**src/rtl/control_ranas_pkg.sv**
```systemverilog
// Shared definitions for the frog-game round controller: state encodings,
// default start code and the Moore output decode helpers.
package control_ranas_pkg;

    localparam logic [2:0] START_CODE_DEFAULT = 3'b111;

    typedef enum logic [3:0] {
        INICIO   = 4'd0,
        INI_RANA = 4'd1,
        JUGANDO  = 4'd2,
        GANO     = 4'd3,
        PERDIO   = 4'd4
    } state_t;

    // Unused encodings fall through to 0 on every pulse, matching INICIO.
    function automatic logic rana_ini_dec(input state_t s);
        return (s == INI_RANA) || (s == GANO) || (s == PERDIO);
    endfunction

    function automatic logic gano_dec(input state_t s);
        return (s == GANO);
    endfunction

    function automatic logic perdio_dec(input state_t s);
        return (s == PERDIO);
    endfunction

endpackage

```
**src/rtl/control_ranas_timer.sv**
```systemverilog
// Per-frog cycle counter: runs while enabled, restarts on clear, and flags
// the last allowed cycle through expire.
module control_ranas_timer #(
    parameter int TIMEOUT_CICLOS = 50000000
) (
    input  logic CR_CLOCK_50,
    input  logic CR_RESET,
    input  logic clear,
    input  logic enable,
    output logic expire
);

    localparam int CW = (TIMEOUT_CICLOS > 1) ? $clog2(TIMEOUT_CICLOS) : 1;
    localparam logic [CW-1:0] LAST = CW'(TIMEOUT_CICLOS - 1);

    logic [CW-1:0] count;

    assign expire = enable && (count == LAST);

    // NOTE: sequential state uses non-blocking assignments so every register
    // samples pre-edge values; reset is synchronous and checked first.
    always_ff @(posedge CR_CLOCK_50) begin
        if (CR_RESET) begin
            count <= '0;
        end else if (clear) begin
            count <= '0;
        end else if (enable && !expire) begin
            count <= count + CW'(1);
        end
    end

endmodule

```
**src/rtl/control_ranas_n.sv**
```systemverilog
// Round controller for the frog game: places frogs, counts frogs home and
// lives left. Optional per-frog timeout is enabled by macro CR_TIMEOUT_EN.
module control_ranas_n
    import control_ranas_pkg::*;
#(
    parameter int                          DATAWIDTH_ESTADO = 3,
    parameter logic [DATAWIDTH_ESTADO-1:0] START_CODE       = DATAWIDTH_ESTADO'(START_CODE_DEFAULT),
    parameter int                          NUM_RANAS        = 3,
    parameter int                          NUM_VIDAS        = 1,
    parameter int                          TIMEOUT_CICLOS   = 50000000,
    localparam int                         RW               = $clog2(NUM_RANAS + 1),
    localparam int                         VW               = $clog2(NUM_VIDAS + 1)
) (
    input  logic                        CR_CLOCK_50,
    input  logic                        CR_RESET,
    input  logic [DATAWIDTH_ESTADO-1:0] CR_ESTADO,
    input  logic                        CR_GANO,
    input  logic                        CR_PERDIO,
    output logic                        CR_RANA_INI_OUT,
    output logic                        CR_GANO_JC_OUT,
    output logic                        CR_PERDIO_JC_OUT,
    output logic [RW-1:0]               CR_RANAS_OUT,
    output logic [VW-1:0]               CR_VIDAS_OUT,
    output logic                        CR_TIMEOUT_OUT
);

    localparam logic [RW-1:0] RANAS_META = RW'(NUM_RANAS);
    localparam logic [VW-1:0] VIDAS_INI  = VW'(NUM_VIDAS);

    state_t        state;
    logic [RW-1:0] ranas;
    logic [VW-1:0] vidas;
    logic [RW-1:0] ranas_inc;
    logic [VW-1:0] vidas_dec;
    logic          timeout;
    logic          loss;

`ifdef CR_TIMEOUT_EN
    logic expire;

    control_ranas_timer #(
        .TIMEOUT_CICLOS (TIMEOUT_CICLOS)
    ) u_timer (
        .CR_CLOCK_50 (CR_CLOCK_50),
        .CR_RESET    (CR_RESET),
        .clear       (state == INI_RANA),
        .enable      (state == JUGANDO),
        .expire      (expire)
    );

    // A frog reaching home on its last cycle is a win, not a timeout.
    assign timeout = expire && !CR_GANO;
`else
    assign timeout = 1'b0;
`endif

    assign ranas_inc = ranas + RW'(1);
    assign vidas_dec = vidas - VW'(1);
    assign loss      = CR_PERDIO || timeout;

    always_ff @(posedge CR_CLOCK_50) begin
        if (CR_RESET) begin
            state <= INICIO;
            ranas <= '0;
            vidas <= VIDAS_INI;
        end else begin
            case (state)
                INICIO: begin
                    if (CR_ESTADO == START_CODE) begin
                        state <= INI_RANA;
                        ranas <= '0;
                        vidas <= VIDAS_INI;
                    end
                end
                INI_RANA: state <= JUGANDO;
                JUGANDO: begin
                    if (CR_GANO) begin
                        ranas <= ranas_inc;
                        state <= (ranas_inc == RANAS_META) ? GANO : INI_RANA;
                    end else if (loss) begin
                        vidas <= vidas_dec;
                        state <= (vidas_dec == '0) ? PERDIO : INI_RANA;
                    end
                end
                GANO:    state <= INICIO;
                PERDIO:  state <= INICIO;
                default: state <= INICIO;
            endcase
        end
    end

    // Pulses come from the state register alone; counters stay visible in INICIO.
    assign CR_RANA_INI_OUT  = rana_ini_dec(state);
    assign CR_GANO_JC_OUT   = gano_dec(state);
    assign CR_PERDIO_JC_OUT = perdio_dec(state);
    assign CR_RANAS_OUT     = ranas;
    assign CR_VIDAS_OUT     = vidas;
    assign CR_TIMEOUT_OUT   = timeout;

endmodule

```
**config.mk**
```make
export PLATFORM = ihp-sg13g2
export DESIGN_NAME = control_ranas_n
export DESIGN_NICKNAME = d
export VERILOG_FILES = /design/src/rtl/control_ranas_pkg.sv /design/src/rtl/control_ranas_timer.sv /design/src/rtl/control_ranas_n.sv
export SDC_FILE = /design/constraint.sdc
export NUM_CORES = 1
export LEC_CHECK = 0
export BUFFER_PORTS_ARGS = -buffer_cell sg13g2_buf_2
export CORE_AREA = 22 22 85 88
export DETAILED_ROUTE_END_ITERATION = 16
export DIE_AREA = 0 0 107 110
export HOLD_SLACK_MARGIN = 0.15
export PLACE_DENSITY = 0.44
export SYNTH_ARGS = -nofsm -noshare
export SYNTH_HDL_FRONTEND = slang
export SYNTH_SLANG_ARGS = --single-unit
export TNS_END_PERCENT = 100
```
**constraint.sdc**
```tcl
create_clock -name CR_CLOCK_50 -period 0.8 [get_ports CR_CLOCK_50]
set_input_delay 0 -clock CR_CLOCK_50 [delete_from_list [all_inputs] [get_ports CR_CLOCK_50]]
set_output_delay 0 -clock CR_CLOCK_50 [all_outputs]
set_load 0.05 [all_outputs]
```
==> impl_metrics.csv, run 1 <==
group,metric,value,unit
power_and_ir_drop,clkPwrFrac,22.8,%
sta,fin_setup_tns,0,ns
grt,antenna_found_initial,0,
clock_network,cts_max_level,1,
sta,whs,0.158,ns
clock_network,root_buffer,"buf_2",
grt,grt_pass1_vias,444,
sta,hold_viol,0,
layout,finalNetCount,91,
power_and_ir_drop,p_int,523,µW
critical_path,arrival,0.79,ns
die,io_pins,14,
die,die_x,107,µm
critical_path,critical_path_class,"reg -> reg",
power_and_ir_drop,swShare,18.6,%
routing,post_drt_wl_per_cell,20.4,µm
synth,synth_compound_area_share,10.3,%
power_and_ir_drop,power.net_switching,120,µW
sta,fin_crit,0.764,ns
synth,synth.avg_cell_area,14.8,µm²
routing,drt_iter0_markers,33,
clock_network,cts.sinks,6,
synth,yosysWarnings,1,
routing,ant_nets,0,
grt,grt_usage,2.17,%
synth,syn_area,740,µm²
die,num_rows,17,
clock_network,numCtsBuffers,3,
synth,ys_types,23,
clock_network,cts_tree,"built",
sta,drv_fanout,0,
critical_path,crit_required,0.82,ns
place,dpl.hpwl,1270,µm
place,gp_congestion,0.463,
grt,grt_overflow,0,
grt,grt_pass1_wl,2610,µm
power_and_ir_drop,pwr-share-comb,13.5,%
die,taps,0,
power_and_ir_drop,seqPwrFrac,63.7,%
synth,synth_simple_gate_area_share,36.3,%
synth,synth_cells,50,
layout,fin_area,0.00106,mm²
sta,finalMaxSlewViolations,0,
critical_path,cp.buffers_inverters,1,
critical_path,crit_path_max_incr_delay,0.20,ns
synth,synth_mux_area_share,4.90,%
sta,worst_pin_slew,0.130,ns
place,io_buffers,12,
die,start_util,18.3,%
synth,ys.flop_type,"dfrbpq_1",
critical_path,setup.worst_path.start_class,"flip-flop",
sta,fin_crit_sh,95.5,%
routing,viasPerCell,5.02,
grt,grt_max_degree,9,
sta,rsz0062_at_grt,"true",
synth,seq_area_frac_synth,39.7,%
job,drv_cap,0,
layout,area_delta_synth_final,42.9,%
clock_network,cts.clk_slew.worst_paths,0.04,ns
critical_path,crit_family,"flip-flops",
routing,drtPass1Iterations,4,
sta,clock_skew,0.00274,ns
routing,drc,0,
sta,relSlewSlack,94.8,%
clock_network,cts.path.max_buffers,2,
clock_network,clock_latency,0.15,ns
sta,clock.fmax,1310,MHz
die,die_h,110,µm
layout,diodes,0,
critical_path,crit_chain,"nand2b_1 > buf_1 > nor3_1 > o21ai_1 > a21oi_1",
hold_path,hold_path_class,"in -> reg",
layout,drive_above_1_share,29.3,%
power_and_ir_drop,leakagePower,191,nW
power_and_ir_drop,pwr_density_cell,608,mW/mm²
critical_path,cp_max_fo,5,
power_and_ir_drop,power,643,µW
die,design.core.area,0.00404,mm²
routing,vias,412,
routing,drt_wl_total,1670,µm
layout,fillers,284,
power_and_ir_drop,ir_drop,1130,µV
critical_path,cp_slowest_cell,"dfrbpq_2",
sta,setup_violations,0,
synth,synth_xor_area_share,0,%
place,placed_cell_area,891,µm²
status,status,"complete, no violations",
die,die_area,0.0118,mm²
synth,ys_seq_elements,6,
critical_path,cp-end-kind,"flip-flop",
synth,synth_comb_area_leader,"simple AND/OR/NAND/NOR gates",
-- sequential cells by signal, indices dropped and copies added, names as in the netlist --
register and cells:
state 3, CR_RANAS_OUT 2, CR_VIDAS_OUT 1
-- stage by stage --
stage	setup WS, ns	std cells	util, %
2_1_floorplan	0.0175	55	-
5_1_grt	-0.0464	82	26.2
4_1_cts	0.00525	78	24.7
3_5_place_dp	0.0293	71	22.0
6_report	0.0360	82	26.2
3_3_place_gp	0.00733	71	22.0
-- power groups by stage --
stage	registers (mW)	clock network [mW]	logic, mW
after global routing	0.410	0.168	0.0951
after CTS	0.410	0.154	0.0792
final	0.410	0.147	0.0869
after detailed placement	0.414	0	0.0661
after global placement	0.415	0	0.0665
after floorplan	0.414	0	0.0450
-- kinds of logic (layout without fill, tap and decap cells) --
group / count (synthesis) / after routing
mux: 2 / 2
other cells: 2 / 7
compound gates: 8 / 8
flops: 6 / 6
buf+inv: 4 / 31
simple gates: 28 / 28
-- routing by layer --
layer	vias to the layer above	wire, µm	track usage [%]	share of wire [%]
Metal5	-	0	0	0
Metal4	0	59	0.0408	3.5
Metal3	12	677	3.38	40
Metal2	171	937	5.47	56
Metal1	229	-	-	-
-- timing repair --
action | 4_1_cts | 5_1_grt
setup buffers | 0 | 4
gates cloned | 0 | 0
hold buffers | 4 | 0
setup endpoints to repair | 2 | 8
hold endpoints to repair | 6 | 0
pin swaps | 0 | 3
gates resized for setup | 3 | 7
-- Yosys cell counts (all sizes together), types with 2 or more instances --
cell    instances  area (µm²)
buf             3        45.4
nand3b          2        25.4
a21oi           3        27.2
o21ai           3        27.2
and2            5        45.4
a22oi           2        21.7
mux2            2        36.3
nor3            3        27.2
nor2b           6        58.1
and3            2        25.4
dfrbpq          6         294
nand2b          3        27.2
nor2            3        21.8
-- worst paths after layout --
path / start / to / slack, ns / depth (start not counted)
min: CR_GANO / state[1]$_SDFFE_PP0P_ / 0.16 / 4
min reg2reg: CR_RANAS_OUT[1]$_SDFFE_PP0P_ / CR_RANAS_OUT[1]$_SDFFE_PP0P_ / 0.34 / 2
max: state[2]$_SDFFE_PP0P_ / CR_RANAS_OUT[1]$_SDFFE_PP0P_ / 0.04 / 5
max reg2reg: state[2]$_SDFFE_PP0P_ / CR_RANAS_OUT[1]$_SDFFE_PP0P_ / 0.04 / 5
-- layout by cell type (no fill, tap or decap), types with 2 or more instances in the layout --
master / instances
and3_1: 2
nor3_1: 3
mux2_1: 2
buf_1: 10
dfrbpq_1: 3
dlygate4sd3_1: 4
buf_2: 14
and2_1: 5
nor2b_1: 5
dfrbpq_2: 3
nor2_2: 2
a21oi_1: 3
nand2b_1: 3
a22oi_1: 2
nand3b_1: 2
tiehi: 6
o21ai_1: 3
-- worst min-delay path: cells and delay by family --
kind | cells | cell delay, ns
AOI/OAI and AO/OA | 2 | 0.15
buffers and inverters | 1 | 0.08
and+or+nand+nor | 1 | 0.04
-- cell type report --
class	count	area, µm²	share of cell area [%]
clock buffers	3	27.2	2.57
inverters	1	5.44	0.515
tie cells	7	50.8	4.80
multi-input cells	38	399	37.7
flip-flops and latches	6	299	28.3
repair buffers	27	276	26.1
(Power assumes the default switching activity.)
==> run 2, diff against run 1 <==
--- a/config.mk
+++ b/config.mk
@@ -6,11 +6,13 @@
 export NUM_CORES = 1
 export LEC_CHECK = 0
 export BUFFER_PORTS_ARGS = -buffer_cell sg13g2_buf_2
+export CELL_PAD_IN_SITES_DETAIL_PLACEMENT = 0
+export CELL_PAD_IN_SITES_GLOBAL_PLACEMENT = 1
 export CORE_AREA = 22 22 85 88
 export DETAILED_ROUTE_END_ITERATION = 16
 export DIE_AREA = 0 0 107 110
 export HOLD_SLACK_MARGIN = 0.15
-export PLACE_DENSITY = 0.44
+export PLACE_DENSITY = 0.52
 export SYNTH_ARGS = -nofsm -noshare
 export SYNTH_HDL_FRONTEND = slang
 export SYNTH_SLANG_ARGS = --single-unit
==> run 2 against run 1 <==
Via count decreased by 4.9%. First-iteration DRC count decreased by 58%. Critical path depth unchanged. Clock power decreased by 3%. Count of clock-buffer cells in the layout unchanged. Maximum frequency decreased by 0.36%.
==> impl_metrics.csv, run 2 (synthesis results as in run 1) <==
group,metric,value,unit
status,status,"complete, no violations",
routing,ant_nets,0,
place,placed_cell_area,876,µm²
clock_network,cts.clk_slew.worst_paths,0.04,ns
critical_path,crit-reg2reg-capture,"CR_RANAS_OUT[0]$_SDFFE_PP0P_",
sta,setup_ws,0.0332,ns
die,taps,0,
clock_network,cts_max_level,1,
layout,largest_reg_flops,3,
hold_path,holdCritStartpoint,"CR_GANO",
critical_path,r2r_setup_slack,0.03,ns
sta,relSlewSlack,94.7,%
die,start_util,18.3,%
power_and_ir_drop,pwr_density_cell,629,mW/mm²
layout,fin_area,0.00101,mm²
layout,final_cells,77,
sta,setup_violations,0,
die,io_pins,14,
grt,grt_pass1_vias,414,
place,placed_cells,69,
layout,top_register,"state",
critical_path,setup.worst_path.start_class,"flip-flop",
routing,viasPerCell,5.09,
clock_network,root_buffer,"buf_2",
die,die_x,107,µm
sta,finalMaxSlewViolations,0,
layout,drive_above_1_share,32.5,%
layout,area_delta_synth_final,35.8,%
clock_network,numCtsBuffers,3,
die,die_h,110,µm
critical_path,crit_chain,"buf_2 > nor2b_2 > a22oi_1 > mux2_1 > nor2b_1",
critical_path,critical_path_class,"reg -> reg",
clock_network,clock_latency,0.14,ns
place,gp_congestion,0.466,
place,pre_cts_slack,0.00450,ns
place,io_buffers,12,
layout,seqCellArea,299,µm²
routing,drtPass1Iterations,2,
layout,finalNetCount,86,
routing,vias,392,
sta,drv_fanout,0,
layout,final_cell_mix,"buf_2, tiehi, and2_1, nor2b_1, dlygate4sd3_1",
grt,grt_pass1_wl,2530,µm
place,dpl.hpwl,1320,µm
layout,fillers,303,
power_and_ir_drop,ir_drop,2770,µV
routing,post_drt_wl_per_cell,21.1,µm
critical_path,crit_path_max_incr_delay,0.21,ns
sta,whs,0.157,ns
sta,clock_skew,0.00431,ns
critical_path,cp_slowest_cell,"dfrbpq_2",
routing,drc,0,
power_and_ir_drop,leakagePower,191,nW
sta,rsz0062_at_grt,"true",
clock_network,cts.path.max_buffers,2,
sta,hold_viol,0,
job,drv_cap,0,
sta,worst_pin_slew,0.134,ns
die,die_area,0.0118,mm²
critical_path,cp-end-kind,"flip-flop",
sta,fin_crit_sh,95.8,%
sta,fin_crit,0.767,ns
clock_network,cts_tree,"built",
grt,grt_max_degree,8,
critical_path,arrival,0.79,ns
hold_path,hold_path_class,"in -> reg",
die,design.core.area,0.00404,mm²
die,num_rows,17,
critical_path,ff2ff_path_depth,5,
layout,diodes,0,
layout,mostFrequentLayoutCell,"buf_2",
hold_path,min_path_cells,4,
critical_path,cp_max_fo,6,
grt,grt_usage,2.06,%
critical_path,crit_required,0.82,ns
sta,fin_setup_tns,0,ns
routing,drt_wl_total,1620,µm
grt,antenna_found_initial,0,
hold_path,hold_path_end,"state[1]$_SDFFE_PP0P_",
critical_path,r2r-start,"state[2]$_SDFFE_PP0P_",
grt,grt_overflow,0,
clock_network,cts.sinks,6,
routing,drt_iter0_markers,14,
layout,multi_input_area,399,µm²
sta,clock.fmax,1300,MHz
run 2: repair_timing:
| action | 4_1_cts | 5_1_grt |
|---|---|---|
| setup endpoints to repair | 2 | 6 |
| endpoints found under the hold margin | 6 | 0 |
| resized for setup | 2 | 6 |
| pin swaps | 0 | 3 |
| setup buffers | 0 | 1 |
| hold buffers | 4 | 0 |
run 2: layer usage:
layer | GRT usage [%] | wire length [µm]
Metal4 | 0 | 13
Metal5 | 0 | 0
Metal3 | 3.28 | 712
Metal2 | 5.15 | 897
run 2: worst max path at each step:
stage | from | depth (start not counted) | end | slack [ns]
CTS | state[1]$_SDFFE_PP0P_ | 4 | CR_RANAS_OUT[0]$_SDFFE_PP0P_ | 0.01
global placement | state[0]$_SDFFE_PP0P_ | 4 | CR_RANAS_OUT[1]$_SDFFE_PP0P_ | 0.02
global route | state[2]$_SDFFE_PP0P_ | 5 | CR_RANAS_OUT[0]$_SDFFE_PP0P_ | -0.02
floorplan | CR_VIDAS_OUT$_SDFFE_PP1P_ | 3 | state[2]$_SDFFE_PP0P_ | 0.02
finish | state[2]$_SDFFE_PP0P_ | 5 | CR_RANAS_OUT[0]$_SDFFE_PP0P_ | 0.03
detailed placement | state[2]$_SDFFE_PP0P_ | 5 | CR_RANAS_OUT[0]$_SDFFE_PP0P_ | 0.004
run 2: per-stage QoR:
stage / power (mW) / util, %
finish: 0.632 / 24.9
global route: 0.661 / 24.9
CTS: 0.635 / 24.1
detailed placement: 0.479 / 21.7
global placement: 0.480 / 21.7
floorplan: 0.459 / -
run 2: final cells by class:
cell class	instances	share of cell area, %
Tie cell	7	5.05
Inverter	1	0.542
Clock buffer	3	2.71
Timing Repair Buffer	22	22.2
Sequential cell	6	29.8
Multi-Input combinational cell	38	39.7
run 2: critical path, delay by kind of cell (launching register included):
| family | cells | cell delay (ns) |
|---|---|---|
| muxes | 1 | 0.12 |
| buffers and inverters | 1 | 0.08 |
| and+or+nand+nor | 2 | 0.12 |
| AOI/OAI and AO/OA | 1 | 0.12 |
| DFF | 1 | 0.21 |
run 2: power breakdown:
part | switching (mW) | internal [mW]
logic | 0.0408 | 0.0387
clock network | 0.0679 | 0.0736
registers | 0.00468 | 0.406
total | 0.113 | 0.518
==> run 3, diff against run 2 <==
--- a/config.mk
+++ b/config.mk
@@ -12,8 +12,9 @@
 export DETAILED_ROUTE_END_ITERATION = 16
 export DIE_AREA = 0 0 107 110
 export HOLD_SLACK_MARGIN = 0.15
-export PLACE_DENSITY = 0.52
+export PLACE_DENSITY = 0.51
 export SYNTH_ARGS = -nofsm -noshare
 export SYNTH_HDL_FRONTEND = slang
+export SYNTH_HIERARCHICAL = 1
 export SYNTH_SLANG_ARGS = --single-unit
 export TNS_END_PERCENT = 100
==> constraint.sdc (replaced) <==
create_clock -name CR_CLOCK_50 -period 0.95 [get_ports CR_CLOCK_50]
set_input_delay 0 -clock CR_CLOCK_50 [delete_from_list [all_inputs] [get_ports CR_CLOCK_50]]
set_output_delay 0 -clock CR_CLOCK_50 [all_outputs]
set_load 0.05 [all_outputs]
==> run 3 against run 2 <==
Clock skew shrank 0.0023 ns. Via count shrank 6.1%. Final cell count shrank 6.5%. Final area shrank 7.2%. Critical path depth grew 1. Worst hold slack gained 0.082 ns. Synthesized cell count is the same.
==> impl_metrics.csv, run 3 <==
group,metric,value,unit
layout,top_register,"state",
critical_path,crit_chain,"dlygate4sd3_1 > buf_2 > nor2b_1 > and2_1 > mux2_1 > nor2b_1",
die,taps,0,
power_and_ir_drop,leakagePower,194,nW
routing,drc,0,
routing,ant_nets,0,
sta,hold_viol,0,
critical_path,crit_family,"buffers and inverters",
sta,finalMaxSlewViolations,0,
critical_path,cp-end-kind,"flip-flop",
synth,synth.most_common_cell,"dfrbpq_1",
die,die_x,107,µm
sta,rsz0062_at_grt,"false",
sta,clock.fmax,1160,MHz
clock_network,numCtsBuffers,3,
sta,relSlewSlack,92.1,%
clock_network,clock_latency,0.15,ns
power_and_ir_drop,pwr_density_cell,566,mW/mm²
sta,setup_violations,0,
job,drv_cap,0,
synth,seq_area_frac_synth,39.7,%
synth,synth_top_cell_by_area,"dfrbpq_1",
clock_network,cts.clk_slew.worst_paths,0.04,ns
die,design.core.area,0.00404,mm²
routing,drtPass1Iterations,2,
power_and_ir_drop,p_int,432,µW
routing,drt_iter0_markers,24,
layout,diodes,0,
critical_path,cp_num_cells,6,
clock_network,cts_tree,"built",
power_and_ir_drop,clkPwrFrac,22.9,%
die,die_h,110,µm
routing,vias,368,
grt,grt_usage,2.03,%
critical_path,path_common_cell,"nor2b_1",
place,io_buffers,12,
clock_network,cts.path.max_buffers,2,
synth,ys.flop_type,"dfrbpq_1",
critical_path,cp_max_fo,6,
power_and_ir_drop,ir_drop,3390,µV
clock_network,cts_max_level,1,
sta,clock_skew,0.00198,ns
layout,drive_above_1_share,25.0,%
sta,drv_fanout,0,
sta,fin_crit_sh,90.9,%
synth,ys_seq_elements,6,
place,dpl.hpwl,1270,µm
grt,grt_pass1_wl,2370,µm
layout,fin_area,933,µm²
sta,worst_pin_slew,0.197,ns
synth,netlist_top_cells_area,"dfrbpq_1, and2_1, nor2b_1, mux2_1, a21oi_1",
layout,finalNetCount,81,
hold_path,hold_path_class,"in -> reg",
die,die_area,0.0118,mm²
layout,area_delta_synth_final,26.0,%
hold_path,min_path_cells,4,
layout,mostFrequentLayoutCell,"buf_2",
critical_path,cp_slowest_cell,"dlygate4sd3_1",
synth,synthTopCellsByCount,"dfrbpq_1, and2_1, nor2b_1",
synth,synth_cells,50,
status,status,"complete, no violations",
synth,yosysTopAreaCellShare,39.7,%
critical_path,cp.buffers_inverters,2,
layout,final_cell_mix,"buf_2, dfrbpq_1, tiehi",
routing,post_drt_wl_per_cell,21.6,µm
grt,antenna_found_initial,0,
clock_network,cts_resized,0,
die,num_rows,17,
synth,synth.avg_cell_area,14.8,µm²
power_and_ir_drop,seqPwrFrac,65.3,%
critical_path,crit_required,0.98,ns
power_and_ir_drop,power.net_switching,95.5,µW
grt,grt_max_degree,8,
power_and_ir_drop,swShare,18.1,%
grt,grt_overflow,0,
die,io_pins,14,
critical_path,setup.worst_path.start_class,"primary input",
routing,wl_metal2,863,µm
synth,ys_types,23,
power_and_ir_drop,power,528,µW
routing,dr_wl_metal3,686,µm
clock_network,cts.sinks,6,
die,start_util,18.3,%
synth,syn_area,740,µm²
grt,grt_pass1_vias,364,
layout,fillers,308,
place,placed_cell_area,856,µm²
critical_path,ff2ff_path_depth,3,
place,gp_congestion,0.475,
critical_path,crit_path_max_incr_delay,0.34,ns
power_and_ir_drop,pwr-share-comb,11.8,%
critical_path,critical_path_class,"in -> reg",
layout,largest_reg_flops,3,
clock_network,root_buffer,"buf_2",
routing,metal4_wirelength,5,µm
sta,fin_setup_tns,0,ns
layout,seqCellArea,294,µm²
layout,multi_input_area,381,µm²
routing,viasPerCell,5.11,
routing,drt_wl_total,1560,µm
synth,yosysWarnings,3,
critical_path,arrival,0.89,ns
sta,fin_crit,0.864,ns
-- run 3: cell counts after synthesis --
Identical to the previous run, type by type.
-- run 3: repair_timing --
action / 4_1_cts / 5_1_grt
hold buffers: 3 / 0
endpoints found under the hold margin: 6 / 0
setup buffers: 0 / 0
setup endpoints to repair: 0 / 0
-- run 3: worst paths after layout --
| path | startpoint | to | slack [ns] |
|---|---|---|---|
| max | CR_GANO | CR_RANAS_OUT[0]$_SDFFE_PP0P_ | 0.09 |
| min | CR_ESTADO[1] | state[0]$_SDFFE_PP0P_ | 0.24 |
| max reg2reg | state[0]$_SDFFE_PP0P_ | state[2]$_SDFFE_PP0P_ | 0.14 |
| min reg2reg | CR_RANAS_OUT[1]$_SDFFE_PP0P_ | CR_RANAS_OUT[1]$_SDFFE_PP0P_ | 0.34 |
-- run 3: final cells by class --
cell class                 count  area share (%)
multi-input combinational     38            40.9
sequential                     6            31.5
timing repair buffer          17            18.7
tie                            7            5.45
clock buffer                   3            2.92
inverter                       1           0.584
-- run 3: power by group through the flow --
stage | clock network (mW) | registers, mW | logic (mW)
2_1_floorplan | 0 | 0.348 | 0.0379
3_3_place_gp | 0 | 0.348 | 0.0561
3_5_place_dp | 0 | 0.348 | 0.0546
4_1_cts | 0.129 | 0.344 | 0.0623
5_1_grt | 0.145 | 0.344 | 0.0684
6_report | 0.121 | 0.344 | 0.0625
-- run 3: kinds of logic after synthesis --
family	Yosys count	share of synthesized area [%]
compound gates	8	10.3
mux	2	4.90
simple gates	28	36.3
flops	6	39.7
buf+inv	4	6.86
other cells	2	1.96
-- run 3: metrics by stage --
| step | setup WS (ns) | instances | hold slack [ns] | util, % |
|---|---|---|---|---|
| floorplan | 0.167 | 55 | 0.0527 | - |
| global placement | 0.151 | 66 | 0.179 | 21.2 |
| detailed placement | 0.157 | 66 | 0.174 | 21.2 |
| CTS | 0.0846 | 72 | 0.232 | 23.1 |
| global route | 0.0309 | 72 | 0.243 | 23.1 |
| finish | 0.0860 | 72 | 0.239 | 23.1 |
-- run 3: worst min-delay path, stage by stage --
cell and delay (ns):
buf_2 0.06, and3_1 0.08, or2_2 0.14, and3_1 0.08
-- run 3: routing by layer --
layer,part of all wire (%),up-vias,track usage [%]
Metal1,-,209,-
Metal2,55,157,4.86
Metal3,44,2,3.41
Metal4,0.32,0,0
Metal5,0,-,0
